<file path="src/rtl/fpq_sched_pkg.sv">
// fpq_sched_pkg: shared phase encodings, traffic-class codes and default counter width.
package fpq_sched_pkg;
  localparam int CW_DEF = 12;
  typedef enum logic [1:0] {
    PH_IDLE  = 2'b00,
    PH_OPEN  = 2'b01,
    PH_GUARD = 2'b10,
    PH_TT    = 2'b11
  } phase_e;
  localparam logic [1:0] TC_PCF = 2'b00;
  localparam logic [1:0] TC_TT  = 2'b01;
  localparam logic [1:0] TC_BE  = 2'b10;
  localparam logic [1:0] TC_RC  = 2'b11;
endpackage

</file>
<file path="src/rtl/tt_gate_sched_cycle_timer.sv">
// cycle_timer: schedule-cycle counter; restarts at 0 on the first enabled edge, holds 0 when disabled.
module cycle_timer #(
  parameter int             CW        = 12,
  parameter logic [CW-1:0]  CYCLE_LEN = 'h100
) (
  input  logic          clk,
  input  logic          rst_n,
  input  logic          i_en,
  output logic [CW-1:0] o_cnt,
  output logic [CW-1:0] o_cnt_nxt
);
  logic          r_run;
  logic [CW-1:0] r_cnt;
  assign o_cnt_nxt = (!i_en || !r_run || r_cnt == CYCLE_LEN - 1'b1) ? '0 : r_cnt + 1'b1;
  assign o_cnt     = r_cnt;
  always_ff @(posedge clk or negedge rst_n) begin
    if (!rst_n) begin
      r_cnt <= '0;
      r_run <= 1'b0;
    end else begin
      r_cnt <= o_cnt_nxt;
      r_run <= i_en;
    end
  end
endmodule

</file>
<file path="src/rtl/tt_gate_sched.sv">
// tt_gate_sched: time-triggered gate scheduler with guard band and low-priority busy tracking.
// Optional 8-bit saturating overrun counter enabled by macro TT_GATE_OVERRUN_CNT_EN.
module tt_gate_sched
  import fpq_sched_pkg::*;
#(
  parameter int            N_L       = 2,
  parameter int            CW        = CW_DEF,
  parameter logic [CW-1:0] CYCLE_LEN = 'h100,
  parameter logic [CW-1:0] TT_START  = 'h040,
  parameter logic [CW-1:0] TT_LEN    = 'h020,
  parameter logic [CW-1:0] GUARD     = 'h010
) (
  input  logic           clk,
  input  logic           rst_n,
  input  logic           sched_en,
  input  logic           bool_go_H,
  input  logic [N_L-1:0] bool_go_L,
  input  logic [N_L-1:0] done_L,
  output logic           ena_n_H,
  output logic [N_L-1:0] ena_n_L,
  output logic [1:0]     phase,
  output logic [CW-1:0]  cycle_cnt,
`ifdef TT_GATE_OVERRUN_CNT_EN
  output logic           overrun,
  output logic [7:0]     overrun_cnt
`else
  output logic           overrun
`endif
);
  if (!(({1'b0, GUARD} + {1'b0, TT_LEN}) < {1'b0, CYCLE_LEN} &&
        ({1'b0, TT_START} + {1'b0, TT_LEN}) <= {1'b0, CYCLE_LEN})) begin : g_bad_cfg
    $error("tt_gate_sched: GUARD+TT_LEN must be < CYCLE_LEN and TT_START+TT_LEN <= CYCLE_LEN");
  end
  logic [CW-1:0]  w_cnt_nxt;
  phase_e         w_state_nxt;
  logic [N_L-1:0] w_busy_nxt;
  logic           w_ovr;
  logic           w_unused_go_H;
  phase_e         r_state;
  logic [N_L-1:0] r_busy;
  logic           r_ena_n_H;
  logic [N_L-1:0] r_ena_n_L;
  logic           r_overrun;
  cycle_timer #(.CW(CW), .CYCLE_LEN(CYCLE_LEN)) u_timer (
    .clk       (clk),
    .rst_n     (rst_n),
    .i_en      (sched_en),
    .o_cnt     (cycle_cnt),
    .o_cnt_nxt (w_cnt_nxt)
  );
  // Guard distance is measured backwards from TT_START so the band may wrap past count 0.
  function automatic phase_e phase_of(input logic [CW-1:0] c);
    logic [CW:0] d;
    d = (c <= TT_START) ? {1'b0, TT_START} - {1'b0, c}
                        : {1'b0, TT_START} + {1'b0, CYCLE_LEN} - {1'b0, c};
    return (c >= TT_START && {1'b0, c} < {1'b0, TT_START} + {1'b0, TT_LEN}) ? PH_TT :
           (d != '0 && d <= {1'b0, GUARD}) ? PH_GUARD : PH_OPEN;
  endfunction
  always_comb begin
    w_state_nxt = sched_en ? phase_of(w_cnt_nxt) : PH_IDLE;
    w_busy_nxt  = (r_busy & ~done_L) | bool_go_L;
    w_ovr       = w_state_nxt == PH_TT && r_state != PH_TT && |w_busy_nxt;
  end
  assign w_unused_go_H = bool_go_H;
  always_ff @(posedge clk or negedge rst_n) begin
    if (!rst_n) begin
      r_state   <= PH_IDLE;
      r_busy    <= '0;
      r_ena_n_H <= 1'b1;
      r_ena_n_L <= '1;
      r_overrun <= 1'b0;
    end else begin
      r_state   <= w_state_nxt;
      r_busy    <= w_busy_nxt;
      r_ena_n_H <= w_state_nxt != PH_TT;
      r_ena_n_L <= w_state_nxt == PH_OPEN  ? '0 :
                   w_state_nxt == PH_GUARD ? ~w_busy_nxt : '1;
      r_overrun <= w_ovr;
    end
  end
  assign phase   = r_state;
  assign ena_n_H = r_ena_n_H;
  assign ena_n_L = r_ena_n_L;
  assign overrun = r_overrun;
`ifdef TT_GATE_OVERRUN_CNT_EN
  logic [7:0] r_ovr_cnt;
  always_ff @(posedge clk or negedge rst_n) begin
    if (!rst_n) r_ovr_cnt <= '0;
    else if (w_ovr && r_ovr_cnt != 8'hFF) r_ovr_cnt <= r_ovr_cnt + 8'd1;
  end
  assign overrun_cnt = r_ovr_cnt;
`endif
endmodule

</file>
<file path="config.mk">
export PLATFORM = asap7
export DESIGN_NAME = tt_gate_sched
export DESIGN_NICKNAME = d
export VERILOG_FILES = /design/src/rtl/fpq_sched_pkg.sv /design/src/rtl/tt_gate_sched_cycle_timer.sv /design/src/rtl/tt_gate_sched.sv
export SDC_FILE = /design/constraint.sdc
export NUM_CORES = 1
export LEC_CHECK = 0
export BUFFER_PORTS_ARGS = -buffer_cell BUFx2_ASAP7_75t_R
export CAP_MARGIN = 20
export CELL_PAD_IN_SITES_DETAIL_PLACEMENT = 1
export CELL_PAD_IN_SITES_GLOBAL_PLACEMENT = 1
export CORE_UTILIZATION = 40
export CORNER = BC
export CTS_BUF_LIST = BUFx16f_ASAP7_75t_R
export DETAILED_ROUTE_END_ITERATION = 8
export HOLD_SLACK_MARGIN = 12.0
export PLACE_DENSITY_LB_ADDON = 0.05
export SLEW_MARGIN = 20
export SYNTH_ARGS = -nofsm -noshare
export SYNTH_HDL_FRONTEND = slang
export SYNTH_SLANG_ARGS = --single-unit
</file>
<file path="constraint.sdc">
# times in ps, capacitances in fF
create_clock -name clk -period 302 [get_ports clk]
set_clock_uncertainty 20 [all_clocks]
set_input_delay 0 -clock clk [delete_from_list [all_inputs] [get_ports clk]]
set_output_delay 0 -clock clk [all_outputs]
set_load 10 [all_outputs]
</file>
<file path="asap7_excerpts/config.mk">
# From asap7/config.mk (excerpt)
# A value set with ?= is a default, which the design's own settings replace.
export DONT_USE_CELLS          = *x1p*_ASAP7* *xp*_ASAP7*
export DONT_USE_CELLS          += SDF* ICG*
export IO_PLACER_H             ?= M4
export IO_PLACER_V             ?= M5
export PLACE_DENSITY ?= 0.60
export MIN_ROUTING_LAYER       ?= M2
export MIN_CLK_ROUTING_LAYER   ?= M4
export MAX_ROUTING_LAYER       ?= M7
</file>
<file path="asap7_excerpts/tech.lef">
# From asap7/lef/asap7_tech_1x_201209.lef (excerpt)
LAYER M2
  TYPE ROUTING ;
  DIRECTION HORIZONTAL ;
  WIDTH 0.018 ;
  PITCH 0.045 0.036 ;
END M2
LAYER M3
  TYPE ROUTING ;
  DIRECTION VERTICAL ;
  PITCH 0.036 ;
  WIDTH 0.018 ;
END M3
LAYER M4
  TYPE ROUTING ;
  DIRECTION HORIZONTAL ;
  PITCH 0.048 ;
  WIDTH 0.024 ;
END M4
LAYER M5
  TYPE ROUTING ;
  DIRECTION VERTICAL ;
  PITCH 0.048 ;
  WIDTH 0.024 ;
END M5
LAYER M6
  TYPE ROUTING ;
  DIRECTION HORIZONTAL ;
  PITCH 0.064 ;
  WIDTH 0.032 ;
END M6
LAYER M7
  TYPE ROUTING ;
  DIRECTION VERTICAL ;
  PITCH 0.064 ;
  WIDTH 0.032 ;
  TYPE ROUTING ;
  DIRECTION VERTICAL ;
END M7
# From asap7/lef/asap7sc7p5t_28_R_1x_220121a.lef (excerpt)
SITE asap7sc7p5t
  CLASS CORE ;
  SIZE 0.054 BY 0.270 ;
END asap7sc7p5t
</file>
<file path="asap7_excerpts/setRC.tcl">
# From asap7/setRC.tcl (excerpt)
# kohm/um and fF/um, for estimates until the routed wires are extracted.
set_layer_rc -layer M2 -resistance 4.62311E-02 -capacitance 1.84542E-01
set_layer_rc -layer M3 -resistance 3.63251E-02 -capacitance 1.53955E-01
set_layer_rc -layer M4 -resistance 2.03083E-02 -capacitance 1.89434E-01
set_layer_rc -layer M5 -resistance 1.93005E-02 -capacitance 1.71593E-01
set_layer_rc -layer M6 -resistance 1.18619E-02 -capacitance 1.76146E-01
set_layer_rc -layer M7 -resistance 1.25311E-02 -capacitance 1.47030E-01
set_wire_rc -signal -resistance 3.23151E-02 -capacitance 1.73323E-01
set_wire_rc -clock -resistance 5.13971E-02 -capacitance 1.44549E-01
</file>
<file path="asap7_excerpts/cells.lib">
/* Parts of the Liberty data used for synthesis and timing (excerpt, values as in the source). It
   holds, for a selection of cell families, the type with the most total area after synthesis of the
   first run. It also covers part of the worst setup path after layout of the first run. Delay
   tables are given for some arcs of that path, cut to the rows and columns near its slews and
   loads. Where several tables fit an arc's edges, the slowest sets its delay; tables that set no
   delay on this path are left out. Further tables are examples, with their first few index points
   only. Units and nominal conditions, the same in each file, are given once. Everything else is
   left out. */
/* asap7/lib/NLDM/asap7sc7p5t_INVBUF_RVT_FF_nldm_220122.lib.gz */
library (asap7sc7p5t_INVBUF_RVT_FF_nldm_211120) {
  delay_model : table_lookup;
  capacitive_load_unit (1,ff);
  leakage_power_unit : "1pW";
  time_unit : "1ps";
  voltage_unit : "1V";
  nom_temperature : 0;
  nom_voltage : 0.77;
  operating_conditions (PVT_0P77V_0C) {
    process : 1;
    temperature : 0;
    voltage : 0.77;
  }
  cell (INVx1_ASAP7_75t_R) {
    area : 0.04374;
    leakage_power () {
      value : 32.6162;
    }
    pin (Y) {
      direction : output;
      function : "!A";
    }
    pin (A) {
      direction : input;
      capacitance : 0.683716;
    }
  }
}
/* asap7/lib/NLDM/asap7sc7p5t_OA_RVT_FF_nldm_211120.lib.gz */
library (asap7sc7p5t_OA_RVT_FF_nldm_211120) {
  lu_table_template (delay_template_7x7_x1) {
    variable_1 : input_net_transition;
    variable_2 : total_output_net_capacitance;
  }
  cell (OA211x2_ASAP7_75t_R) {
    area : 0.11664;
    leakage_power () {
      value : 109.87;
    }
    pin (Y) {
      direction : output;
      function : "(A1 * B * C) + (A2 * B * C)";
      timing () {
        related_pin : "A1";
        timing_sense : positive_unate;
        timing_type : combinational;
        cell_fall (delay_template_7x7_x1) {
          index_1 ("10, 20, 40");
          index_2 ("11.52, 23.04, 46.08");
          values ( \
            "38.4405, 52.4282, 79.4527", \
            "40.5566, 54.5544, 81.5686", \
            "44.7566, 58.7274, 85.7134" \
          );
        }
      }
      timing () {
        related_pin : "C";
        timing_sense : positive_unate;
        timing_type : combinational;
        when : "(A1 * A2 * B)";
        cell_fall (delay_template_7x7_x1) {
          index_1 ("20, 40, 80");
          index_2 ("1.44, 2.88, 5.76");
          values ( \
            "31.9513, 34.8739, 39.486", \
            "39.046, 41.9706, 46.5695", \
            "51.105, 54.2167, 59.0118" \
          );
        }
      }
    }
    pin (A1) {
      direction : input;
      capacitance : 0.541166;
    }
    pin (A2) {
      direction : input;
      capacitance : 0.570419;
    }
    pin (B) {
      direction : input;
      capacitance : 0.437017;
    }
    pin (C) {
      direction : input;
      capacitance : 0.447261;
    }
  }
  cell (OA22x2_ASAP7_75t_R) {
    area : 0.1458;
    pin (Y) {
      direction : output;
      function : "(A1 * B1) + (A1 * B2) + (A2 * B1) + (A2 * B2)";
      timing () {
        related_pin : "A2";
        timing_sense : positive_unate;
        timing_type : combinational;
        when : "(!A1 * B1 * !B2)";
        cell_fall (delay_template_7x7_x1) {
          index_1 ("10, 20");
          index_2 ("1.44, 2.88, 5.76");
          values ( \
            "19.0235, 21.6245, 25.9125", \
            "21.9577, 24.5507, 28.8384" \
          );
        }
      }
    }
    pin (A1) {
      direction : input;
      capacitance : 0.610814;
    }
    pin (A2) {
      direction : input;
      capacitance : 0.649591;
    }
    pin (B1) {
      direction : input;
      capacitance : 0.563203;
    }
    pin (B2) {
      direction : input;
      capacitance : 0.618206;
    }
  }
}
/* asap7/lib/NLDM/asap7sc7p5t_SIMPLE_RVT_FF_nldm_211120.lib.gz */
library (asap7sc7p5t_SIMPLE_RVT_FF_nldm_250407) {
  lu_table_template (delay_template_7x7) {
    variable_1 : input_net_transition;
    variable_2 : total_output_net_capacitance;
  }
  cell (AND3x1_ASAP7_75t_R) {
    area : 0.08748;
    cell_leakage_power : 64.4823;
    leakage_power () {
      value : 64.4823;
    }
    pin (Y) {
      direction : output;
      function : "(A * B * C)";
    }
    pin (A) {
      direction : input;
      capacitance : 0.653322;
    }
    pin (B) {
      direction : input;
      capacitance : 0.612447;
    }
    pin (C) {
      direction : input;
      capacitance : 0.645417;
    }
  }
  cell (NAND2x1_ASAP7_75t_R) {
    area : 0.08748;
    cell_leakage_power : 73.0228;
    leakage_power () {
      value : 73.0228;
    }
    pin (Y) {
      direction : output;
      function : "(!A) + (!B)";
    }
    pin (A) {
      direction : input;
      capacitance : 1.07898;
    }
    pin (B) {
      direction : input;
      capacitance : 1.08055;
    }
  }
  cell (OR2x4_ASAP7_75t_R) {
    area : 0.11664;
    pin (Y) {
      direction : output;
      function : "(A) + (B)";
      timing () {
        related_pin : "A";
        timing_sense : positive_unate;
        timing_type : combinational;
        cell_fall (delay_template_7x7) {
          index_1 ("10, 20, 40, 80");
          index_2 ("2.88, 5.76");
          values ( \
            "24.4623, 27.3348", \
            "26.8251, 29.6953", \
            "31.1244, 34.0159", \
            "37.5409, 40.5531" \
          );
        }
      }
    }
    pin (A) {
      direction : input;
      capacitance : 0.573016;
    }
    pin (B) {
      direction : input;
      capacitance : 0.571923;
    }
  }
  cell (OR5x1_ASAP7_75t_R) {
    area : 0.11664;
    pin (Y) {
      direction : output;
      function : "(A) + (B) + (C) + (D) + (E)";
      timing () {
        related_pin : "E";
        timing_sense : positive_unate;
        timing_type : combinational;
        cell_fall (delay_template_7x7) {
          index_1 ("20, 40");
          index_2 ("1.44, 2.88, 5.76");
          values ( \
            "36.968, 42.1233, 50.6051", \
            "39.3605, 44.5211, 53.0345" \
          );
        }
      }
    }
    pin (A) {
      direction : input;
      capacitance : 0.56734;
    }
    pin (B) {
      direction : input;
      capacitance : 0.522478;
    }
    pin (C) {
      direction : input;
      capacitance : 0.520474;
    }
    pin (D) {
      direction : input;
      capacitance : 0.52088;
    }
    pin (E) {
      direction : input;
      capacitance : 0.561649;
    }
  }
}
/* asap7/lib/NLDM/asap7sc7p5t_SEQ_RVT_FF_nldm_220123.lib */
library (asap7sc7p5t_SEQ_RVT_FF_nldm_220123) {
  lu_table_template (delay_template_7x7) {
    variable_1 : input_net_transition;
    variable_2 : total_output_net_capacitance;
  }
  power_lut_template (passive_power_template_7x1) {
    variable_1 : input_transition_time;
  }
  cell (DFFASRHQNx1_ASAP7_75t_R) {
    area : 0.37908;
    leakage_power () {
      value : 190.671;
    }
    pin (QN) {
      direction : output;
      function : "IQN";
      timing () {
        related_pin : "CLK";
        timing_sense : non_unate;
        timing_type : rising_edge;
        cell_fall (delay_template_7x7) {
          index_1 ("5, 10");
          index_2 ("2.88, 5.76");
          values ( \
            "46.7566, 56.3899", \
            "48.2945, 57.9249" \
          );
        }
      }
    }
    pin (CLK) {
      direction : input;
      capacitance : 0.503152;
      internal_power () {
        when : "(!D * !RESETN * !SETN * !QN)";
        rise_power (passive_power_template_7x1) {
          index_1 ("5, 10");
          values ( \
            "0.3345, 0.32966" \
          );
        }
      }
    }
    pin (D) {
      direction : input;
      capacitance : 0.623429;
    }
    pin (RESETN) {
      direction : input;
      capacitance : 0.802909;
    }
    pin (SETN) {
      direction : input;
      capacitance : 1.16446;
    }
    ff (IQN,IQNN) {
      clear : "!SETN";
      clocked_on : "CLK";
      next_state : "!D";
      preset : "!RESETN";
    }
  }
}
</file>
## The excerpt's cells in the synthesized netlist of the first run

Cells by type:

| cell type | count | total area (um^2) |
|---|---|---|
| DFFASRHQNx1 | 21 | 7.961 |
| INVx1 | 25 | 1.094 |
| AND3x1 | 8 | 0.700 |
| NAND2x1 | 7 | 0.612 |
| OA211x2 | 3 | 0.350 |
| OA22x2 | 2 | 0.292 |
| OR2x4 | 2 | 0.233 |
| OR5x1 | 1 | 0.117 |
| types not in the excerpt (19) | 33 | 3.645 |
| all cells | 102 | 15.003 |

## Slew, load and delay along the final worst setup path of the first run

Extracted parasitics: loads include the wires, and delays are computed at the effective capacitance, not at the whole load.

- Kind: register to register
- Launch clock arrival: 28.3 ps

Arcs:

| cell type | timing arc | transitions | input wire delay (ps) | input slew (ps) | fanout | output load (fF) | cell delay (ps) | output arrival (ps) |
|---|---|---|---|---|---|---|---|---|
| DFFASRHQNx1 | CLK -> QN | rise -> fall | 0.0 | 8.3 | 6 | 4.76 | 53.6 | 81.9 |
| OR5x1 | E -> Y | fall -> fall | 0.6 | 38.5 | 4 | 4.01 | 47.3 | 129.8 |
| OR2x4 | A -> Y | fall -> fall | 0.8 | 30.0 | 4 | 3.44 | 29.4 | 160.0 |
| OA211x2 | A1 -> Y | fall -> fall | 0.2 | 11.8 | 15 | 11.85 | 37.7 | 197.9 |
| OA211x2 | C -> Y | fall -> fall | 1.7 | 39.4 | 3 | 2.38 | 40.7 | 240.3 |
| OA22x2 | A2 -> Y | fall -> fall | 0.1 | 13.8 | 1 | 0.96 | 19.2 | 259.6 |

- Arrival time: 259.7 ps
- Data required time: 305.7 ps
- Slack: 46.0 ps

==> summary.md, run 1 <==
| Metric | Value |
|---|---|
| Placed Instances | `188` |
| DR top layer | `M5` |
| Max Slew Vio Count | `0` |
| Final WS setup | `46.0 ps` |
| Post-CTS Setup Bufs | `0` |
| RSZ-0062 raised after global routing | `false` |
| Worst VDD drop | `between 3 and 4 mV` |
| # rows | `22` |
| Cells after Synth | `between 100 and 150` |
| Cell Area, Synth | `15.0 um^2` |
| Worst-skew pair later-pin latency | `28 ps` |
| Root Buffer | `BUFx16f` |
| Pwr Density | `10800 mW/mm^2` |
| Final setup fails | `0` |
| Largest net degree at the start of global routing | `22` |
| Routed M2 length | `roughly 110 um` |
| CP endpoint kind | `flop` |
| Worst slew pin tran | `73.5 ps` |
| Final HPWL DP | `a little under 200 um` |
| Hold depth | `6` |
| Hold Worst Slack | `16.5 ps` |
| Post-synth top cells | `INVx1, DFFASRHQNx1, AND3x1` |
| Async SR Flop Fraction | `100%` |
| Vias in the first global route | `1192` |
| M4 wire len | `between 15 and 20 um` |
| TNS Setup | `0 ps` |
| Yosys cell types | `27` |
| Fmax | `~4000 MHz` |
| Critical setup path kind | `reg -> reg` |
| Total GRT Usage | `about 6.2%` |
| Fin crit period | `256 ps` |
| CTS buffer count | `3` |
| Top-area cell type share of the netlist area | `53.1%` |
| Worst Reg-to-Reg Cells | `5` |
| First-pass GRT wire length | `~530 um` |
| Crit-path max FO | `15` |
| Initial Utilization | `41.8%` |
| Fin crit share | `a little over four fifths` |
| Seq/Total Area, Yosys | `a little over half` |
| Final hold vios | `0` |
| Clock sinks | `21` |
| Routed vias/inst | `between 5 and 6` |
| CTS tree | `done` |
| Synthesized area per cell | `0.147 um^2` |
| Pleak | `10.9 nW` |
| H-tree Lvls | `1` |
| Yosys reg bits | `21` |
| Cell Count, Final, Fillers Out | `between 200 and 250` |
| DIE AREA | `66.0 um^2` |
| Clk slew on worst S/H paths | `around 8.3 ps` |
| DP Worst Slack | `around 49 ps` |
| Hold Crit Class | `in -> reg` |
| RD Place Congestion | `0.464` |
| Core ar. | `35.9 um^2` |
| Req. time, crit path | `between 300 and 400 ps` |
| Status | `complete, no violations` |
| Yosys top cell by area | `DFFASRHQNx1` |
| Synth Flop Type | `DFFASRHQNx1` |
| # diodes | `0` |
| Routed Antenna Nets | `0` |
| Worst slew margin | `between 70% and 80%` |
| Max Cap Violations | `0` |
| Syn-to-layout area delta | `41.6%` |
| Die width | `8.12 um` |
| M3 wire length | `179 um` |
| Layout Nets | `179` |
| Ports | `26` |
| Vias | `1122` |
| DRC | `0` |
| Pre-antenna DRT Iters | `2` |
| WP data arrival | `260 ps` |
| Post-CTS resize count | `0` |
| Initial DRC count | `25` |
| Final wirelength | `around 320 um` |
| Most instantiated library cell after synthesis | `INVx1` |
| Routed wire per std cell | `about 1.5 um` |
| Gr ovfl total | `0` |
| DIE HEIGHT | `8.12 um` |
| Layout cell share with drive strength beyond 1 | `a little over two fifths` |
| Syn. warnings | `1` |
| Worst Setup Start Kind | `flop` |
| Core Util, Final | `approximately 59%` |
| CTS Hold Buffers Added | `22` |
| Clk buf depth | `2` |
| Top cells by area, synth | `DFFASRHQNx1, INVx1, AND3x1` |
| # port buffers | `24` |
==> critical path, stage by stage, from the launching register on <==
cell         delay (ps)
DFFASRHQNx1          54
OR5x1                47
OR2x4                29
OA211x2              38
OA211x2              41
OA22x2               19
==> power breakdown <==
part / leakage, nW / total (mW) / internal (mW) / switching [mW]
clock network: 0.995 / 0.131 / 0.0914 / 0.0394
logic: 7.62 / 0.0269 / 0.0110 / 0.0159
registers: 2.26 / 0.0712 / 0.0698 / 0.00138
total: 10.9 / 0.229 / 0.172 / 0.0567
==> layout make-up <==
type | instances | area [um^2]
Clock buffer | 3 | 0.962
Clock inverter | 1 | 0.0437
Tie cell | 21 | 0.919
Fill cell | 279 | 14.7
Multi-Input combinational cell | 52 | 5.54
Tap cell | 44 | 1.28
Timing Repair Buffer | 47 | 3.44
Inverter | 25 | 1.09
Sequential cell | 21 | 7.96
==> metal layers <==
metal | vias to the layer above | global-route usage (%)
M7 | - | 0
M6 | 0 | 0
M5 | 0 | 2.56
M4 | 15 | 1.75
M3 | 53 | 14.4
M2 | 613 | 11.4
M1 | 441 | -
==> registers in the layout (all words and copies together) (netlist names) <==
register	count
phase	2
r_busy	2
u_timer.o_cnt	12
overrun	1
ena_n_L	2
u_timer.r_run	1
ena_n_H	1
==> path summary, 6_finish.rpt <==
| kind | slack (ps) | to | from |
|---|---|---|---|
| setup / recovery | 46 | ena_n_L[1]$_DFF_PN1_ | u_timer.o_cnt[0]$_DFF_PN0_ |
| hold / removal | 16 | u_timer.r_run$_DFF_PN0_ | sched_en |
| setup reg to reg | 46 | ena_n_L[1]$_DFF_PN1_ | u_timer.o_cnt[0]$_DFF_PN0_ |
| hold reg to reg | 34 | u_timer.o_cnt[3]$_DFF_PN0_ | u_timer.o_cnt[3]$_DFF_PN0_ |
| max in group asynchronous | 203 | ena_n_L[0]$_DFF_PN1_ | rst_n |
| min in group asynchronous | 23 | u_timer.o_cnt[0]$_DFF_PN0_ | rst_n |
==> logic make-up after synthesis <==
group / after synthesis / share of synthesized area [%]
compound gates: 12 / 9.14
xor+xnor: 3 / 3.21
buf+inv: 28 / 9.72
flops: 21 / 53.1
other cells: 1 / 0.292
simple gates: 37 / 24.6
==> metrics by stage <==
stage	power, mW	instance area [um^2]
global route	0.235	21.2
floorplan	0.0858	15.9
finish	0.229	21.2
detailed placement	0.0919	18.6
global placement	0.0917	18.6
CTS	0.230	21.2
==> layout by cell type (no fill, tap or decap), types with 3 or more instances in the layout <==
cell type,instances
AND2x2,7
DFFASRHQNx1,21
BUFx16f,3
INVx1,26
AO21x1,3
AND3x1,8
BUFx2,46
OA211x2,3
TIEHIx1,21
NAND2x1,7
(Power assumes the default switching activity.)
==> run 2, diff against run 1 <==
--- a/config.mk
+++ b/config.mk
@@ -9,7 +9,7 @@
 export CAP_MARGIN = 20
 export CELL_PAD_IN_SITES_DETAIL_PLACEMENT = 1
 export CELL_PAD_IN_SITES_GLOBAL_PLACEMENT = 1
-export CORE_UTILIZATION = 40
+export CORE_UTILIZATION = 38
 export CORNER = BC
 export CTS_BUF_LIST = BUFx16f_ASAP7_75t_R
 export DETAILED_ROUTE_END_ITERATION = 8
==> constraint.sdc (replaced) <==
# times in ps, capacitances in fF
create_clock -name clk -period 230 [get_ports clk]
set_clock_uncertainty 20 [all_clocks]
set_input_delay 0 -clock clk [delete_from_list [all_inputs] [get_ports clk]]
set_output_delay 0 -clock clk [all_outputs]
set_load 10 [all_outputs]
==> run 2 against run 1 <==
Compared with the run above: sequential power is 30% higher; critical path depth is 1 higher; power is 32% higher; worst setup slack worse by 39 ps; core utilization is 1.1 points higher; clock-buffer cell count stayed put; register-to-register slack worse by 39 ps; global-route usage is 0.30 points lower; highest routed layer unchanged; non-clock buffer count is 11 higher; flip-flop and latch count stayed put; clock power is 32% higher.
==> summary.md, run 2 (same netlist as run 1, synthesis figures left out) <==
| Metric | Value |
|---|---|
| Status | `complete, no violations` |
| WP data arrival | `217 ps (-43 ps)` |
| Commonest non-fill, non-tap cell in the layout | `BUFx2` |
| Clk buf depth | `2 (unchanged)` |
| Pwr Density | `13600 mW/mm^2 (+27%)` |
| TNS Setup | `0 ps (unchanged)` |
| Syn-to-layout area delta | `48.1%` |
| RSZ-0062 raised after global routing | `false` |
| Die width | `8.28 um (+2.0%)` |
| Internal Power | `0.228 mW (+32%)` |
| Hold Crit Class | `in -> reg` |
| Layout cell share with drive strength beyond 1 | `47.0% (+4.0 points)` |
| Seq. cell area | `7.96 um^2 (unchanged)` |
| Clock sinks | `21 (unchanged)` |
| Comb power frac | `12.3% (+0.5 points)` |
| Fin crit period | `223 ps (-33.1 ps)` |
| Launch point of the worst path | `u_timer.o_cnt[4]$_DFF_PN0_` |
| Worst Reg-to-Reg Cells | `6 (+1)` |
| Worst slew pin tran | `73.3 ps (-0.219 ps)` |
| Req. time, crit path | `224 ps (-82 ps)` |
| Final WS setup | `7.13 ps (-38.9 ps)` |
| RD Place Congestion | `0.475 (+2.5%)` |
| CTS buffer count | `3 (unchanged)` |
| Largest net degree at the start of global routing | `22 (unchanged)` |
| Final setup fails | `0 (unchanged)` |
| Worst-skew pair later-pin latency | `29 ps (about the same)` |
| Net switching power of the design | `0.0750 mW (+32%)` |
| Filler cell count | `288 (+3.2%)` |
| CP endpoint kind | `flop` |
| M4 wire len | `22 um (+22%)` |
| Final wirelength | `317 um (-1.6%)` |
| R2R setup slack | `7 ps (-39 ps)` |
| Placed Instances | `196 (+4.3%)` |
| Layout Nets | `190 (+6.1%)` |
| Pleak | `12.4 nW (+14%)` |
| DRC | `0 (unchanged)` |
| Hold Worst Slack | `15.2 ps (-1.26 ps)` |
| Routed Antenna Nets | `0 (unchanged)` |
| Pre-antenna DRT Iters | `2 (unchanged)` |
| Max Cap Violations | `0 (unchanged)` |
| H-tree Lvls | `1 (unchanged)` |
| DIE AREA | `68.6 um^2 (+4.0%)` |
| Most frequent cells in the layout | `BUFx2, INVx1, DFFASRHQNx1, TIEHIx1, BUFx3` |
| Fin crit share | `96.9% (+12 points)` |
| FF-to-FF End | `ena_n_H$_DFF_PN1_` |
| Largest register FFs | `12 (unchanged)` |
| Cell Count, Final, Fillers Out | `225 (+5.1%)` |
| Core Util, Final | `60.2% (+1.1 points)` |
| Multi-input logic area | `5.54 um^2 (unchanged)` |
| Initial Utilization | `40.7% (-1.1 points)` |
| Initial DRC count | `7 (-72%)` |
| Clk slew on worst S/H paths | `9 ps (about the same)` |
| Core ar. | `36.9 um^2 (+2.7%)` |
| DP Worst Slack | `1.81 ps (-47.6 ps)` |
| Routed wire per std cell | `1.41 um (-6.4%)` |
| Power, Total | `0.303 mW (+32%)` |
| Ports | `26 (unchanged)` |
| Critical path destination | `ena_n_H$_DFF_PN1_` |
| # rows | `22 (unchanged)` |
| Worst slew margin | `77.1% (about the same)` |
| Vias | `1134 (+1.1%)` |
| CTS tree | `done` |
| Vias in the first global route | `1116 (-6.4%)` |
| Routed vias/inst | `5.04 (-3.9%)` |
| Gr ovfl total | `0 (unchanged)` |
| Fin area | `22.2 um^2 (+4.6%)` |
| Worst Setup Start Kind | `flop` |
| Total GRT Usage | `5.95% (-0.30 points)` |
| Critical setup path kind | `reg -> reg` |
| # diodes | `0 (unchanged)` |
| Fmax | `4490 MHz (+15%)` |
| Sequential share of power | `30.5% (-0.6 points)` |
| Routed M2 length | `114 um (+3.6%)` |
| # port buffers | `24 (unchanged)` |
| DIE HEIGHT | `8.28 um (+2.0%)` |
| Placed inst area | `19.3 um^2 (+3.8%)` |
| First-pass GRT wire length | `505 um (-4.4%)` |
| R2r startpoint | `u_timer.o_cnt[4]$_DFF_PN0_` |
| Final hold vios | `0 (unchanged)` |
| M3 wire length | `159 um (-11%)` |
| Max Slew Vio Count | `0 (unchanged)` |
| Clock share of power | `57.1% (about the same)` |
| Worst VDD drop | `5.02 mV (+27%)` |
| Crit-path max FO | `6 (-9)` |
| Root Buffer | `BUFx16f` |
| Sw Share | `24.7% (-0.033 points)` |
| Final HPWL DP | `229 um (+15%)` |
run 2: routing by layer:
layer	vias up	share of wire, %	track usage [%]
M7	-	0	0
M1	463	-	-
M6	0	0	0
M3	57	50	12.4
M5	0	6.3	3.45
M2	600	36	11.4
M4	14	6.9	1.83
run 2: power groups by stage:
stage	combinational [mW]	clock [mW]	sequential, mW
2_1_floorplan	0.0181	0	0.0946
3_5_place_dp	0.0285	0	0.0941
4_1_cts	0.0371	0.175	0.0927
5_1_grt	0.0392	0.178	0.0926
3_3_place_gp	0.0283	0	0.0941
6_report	0.0373	0.173	0.0926
run 2: area by class of cell:
class	instances	area share, %
clock buffers	3	4.33
clock inverters	1	0.262
inverters	25	4.92
multi-input cells	52	24.9
flip-flops and latches	21	35.8
well taps	44	5.77
tie cells	21	4.13
repair buffers	58	19.8
run 2: what timing repair did:
item,CTS,global route
setup buffers,0,3
hold buffers,22,0
hold endpoints to repair,36,0
gates resized for setup,0,0
endpoints found under the setup margin,2,3
pin swaps,1,3
run 2: worst min path at each step:
| stage | start | end | slack [ps] | cells after the start |
|---|---|---|---|---|
| CTS | sched_en | u_timer.r_run$_DFF_PN0_ | 14 | 6 |
| detailed placement | sched_en | u_timer.r_run$_DFF_PN0_ | -16 | 1 |
| global placement | sched_en | u_timer.r_run$_DFF_PN0_ | -15 | 1 |
| finish | sched_en | u_timer.r_run$_DFF_PN0_ | 15 | 6 |
| global route | sched_en | u_timer.r_run$_DFF_PN0_ | 17 | 6 |
| floorplan | rst_n | ena_n_H$_DFF_PN1_ | -46 | 0 |
run 2: worst max-delay path: stages, from the launching register on:
cell,delay (ps)
DFFASRHQNx1,42
OR5x1,45
OR2x4,29
OA211x2,28
BUFx3,18
AND2x2,17
NAND2x1,7
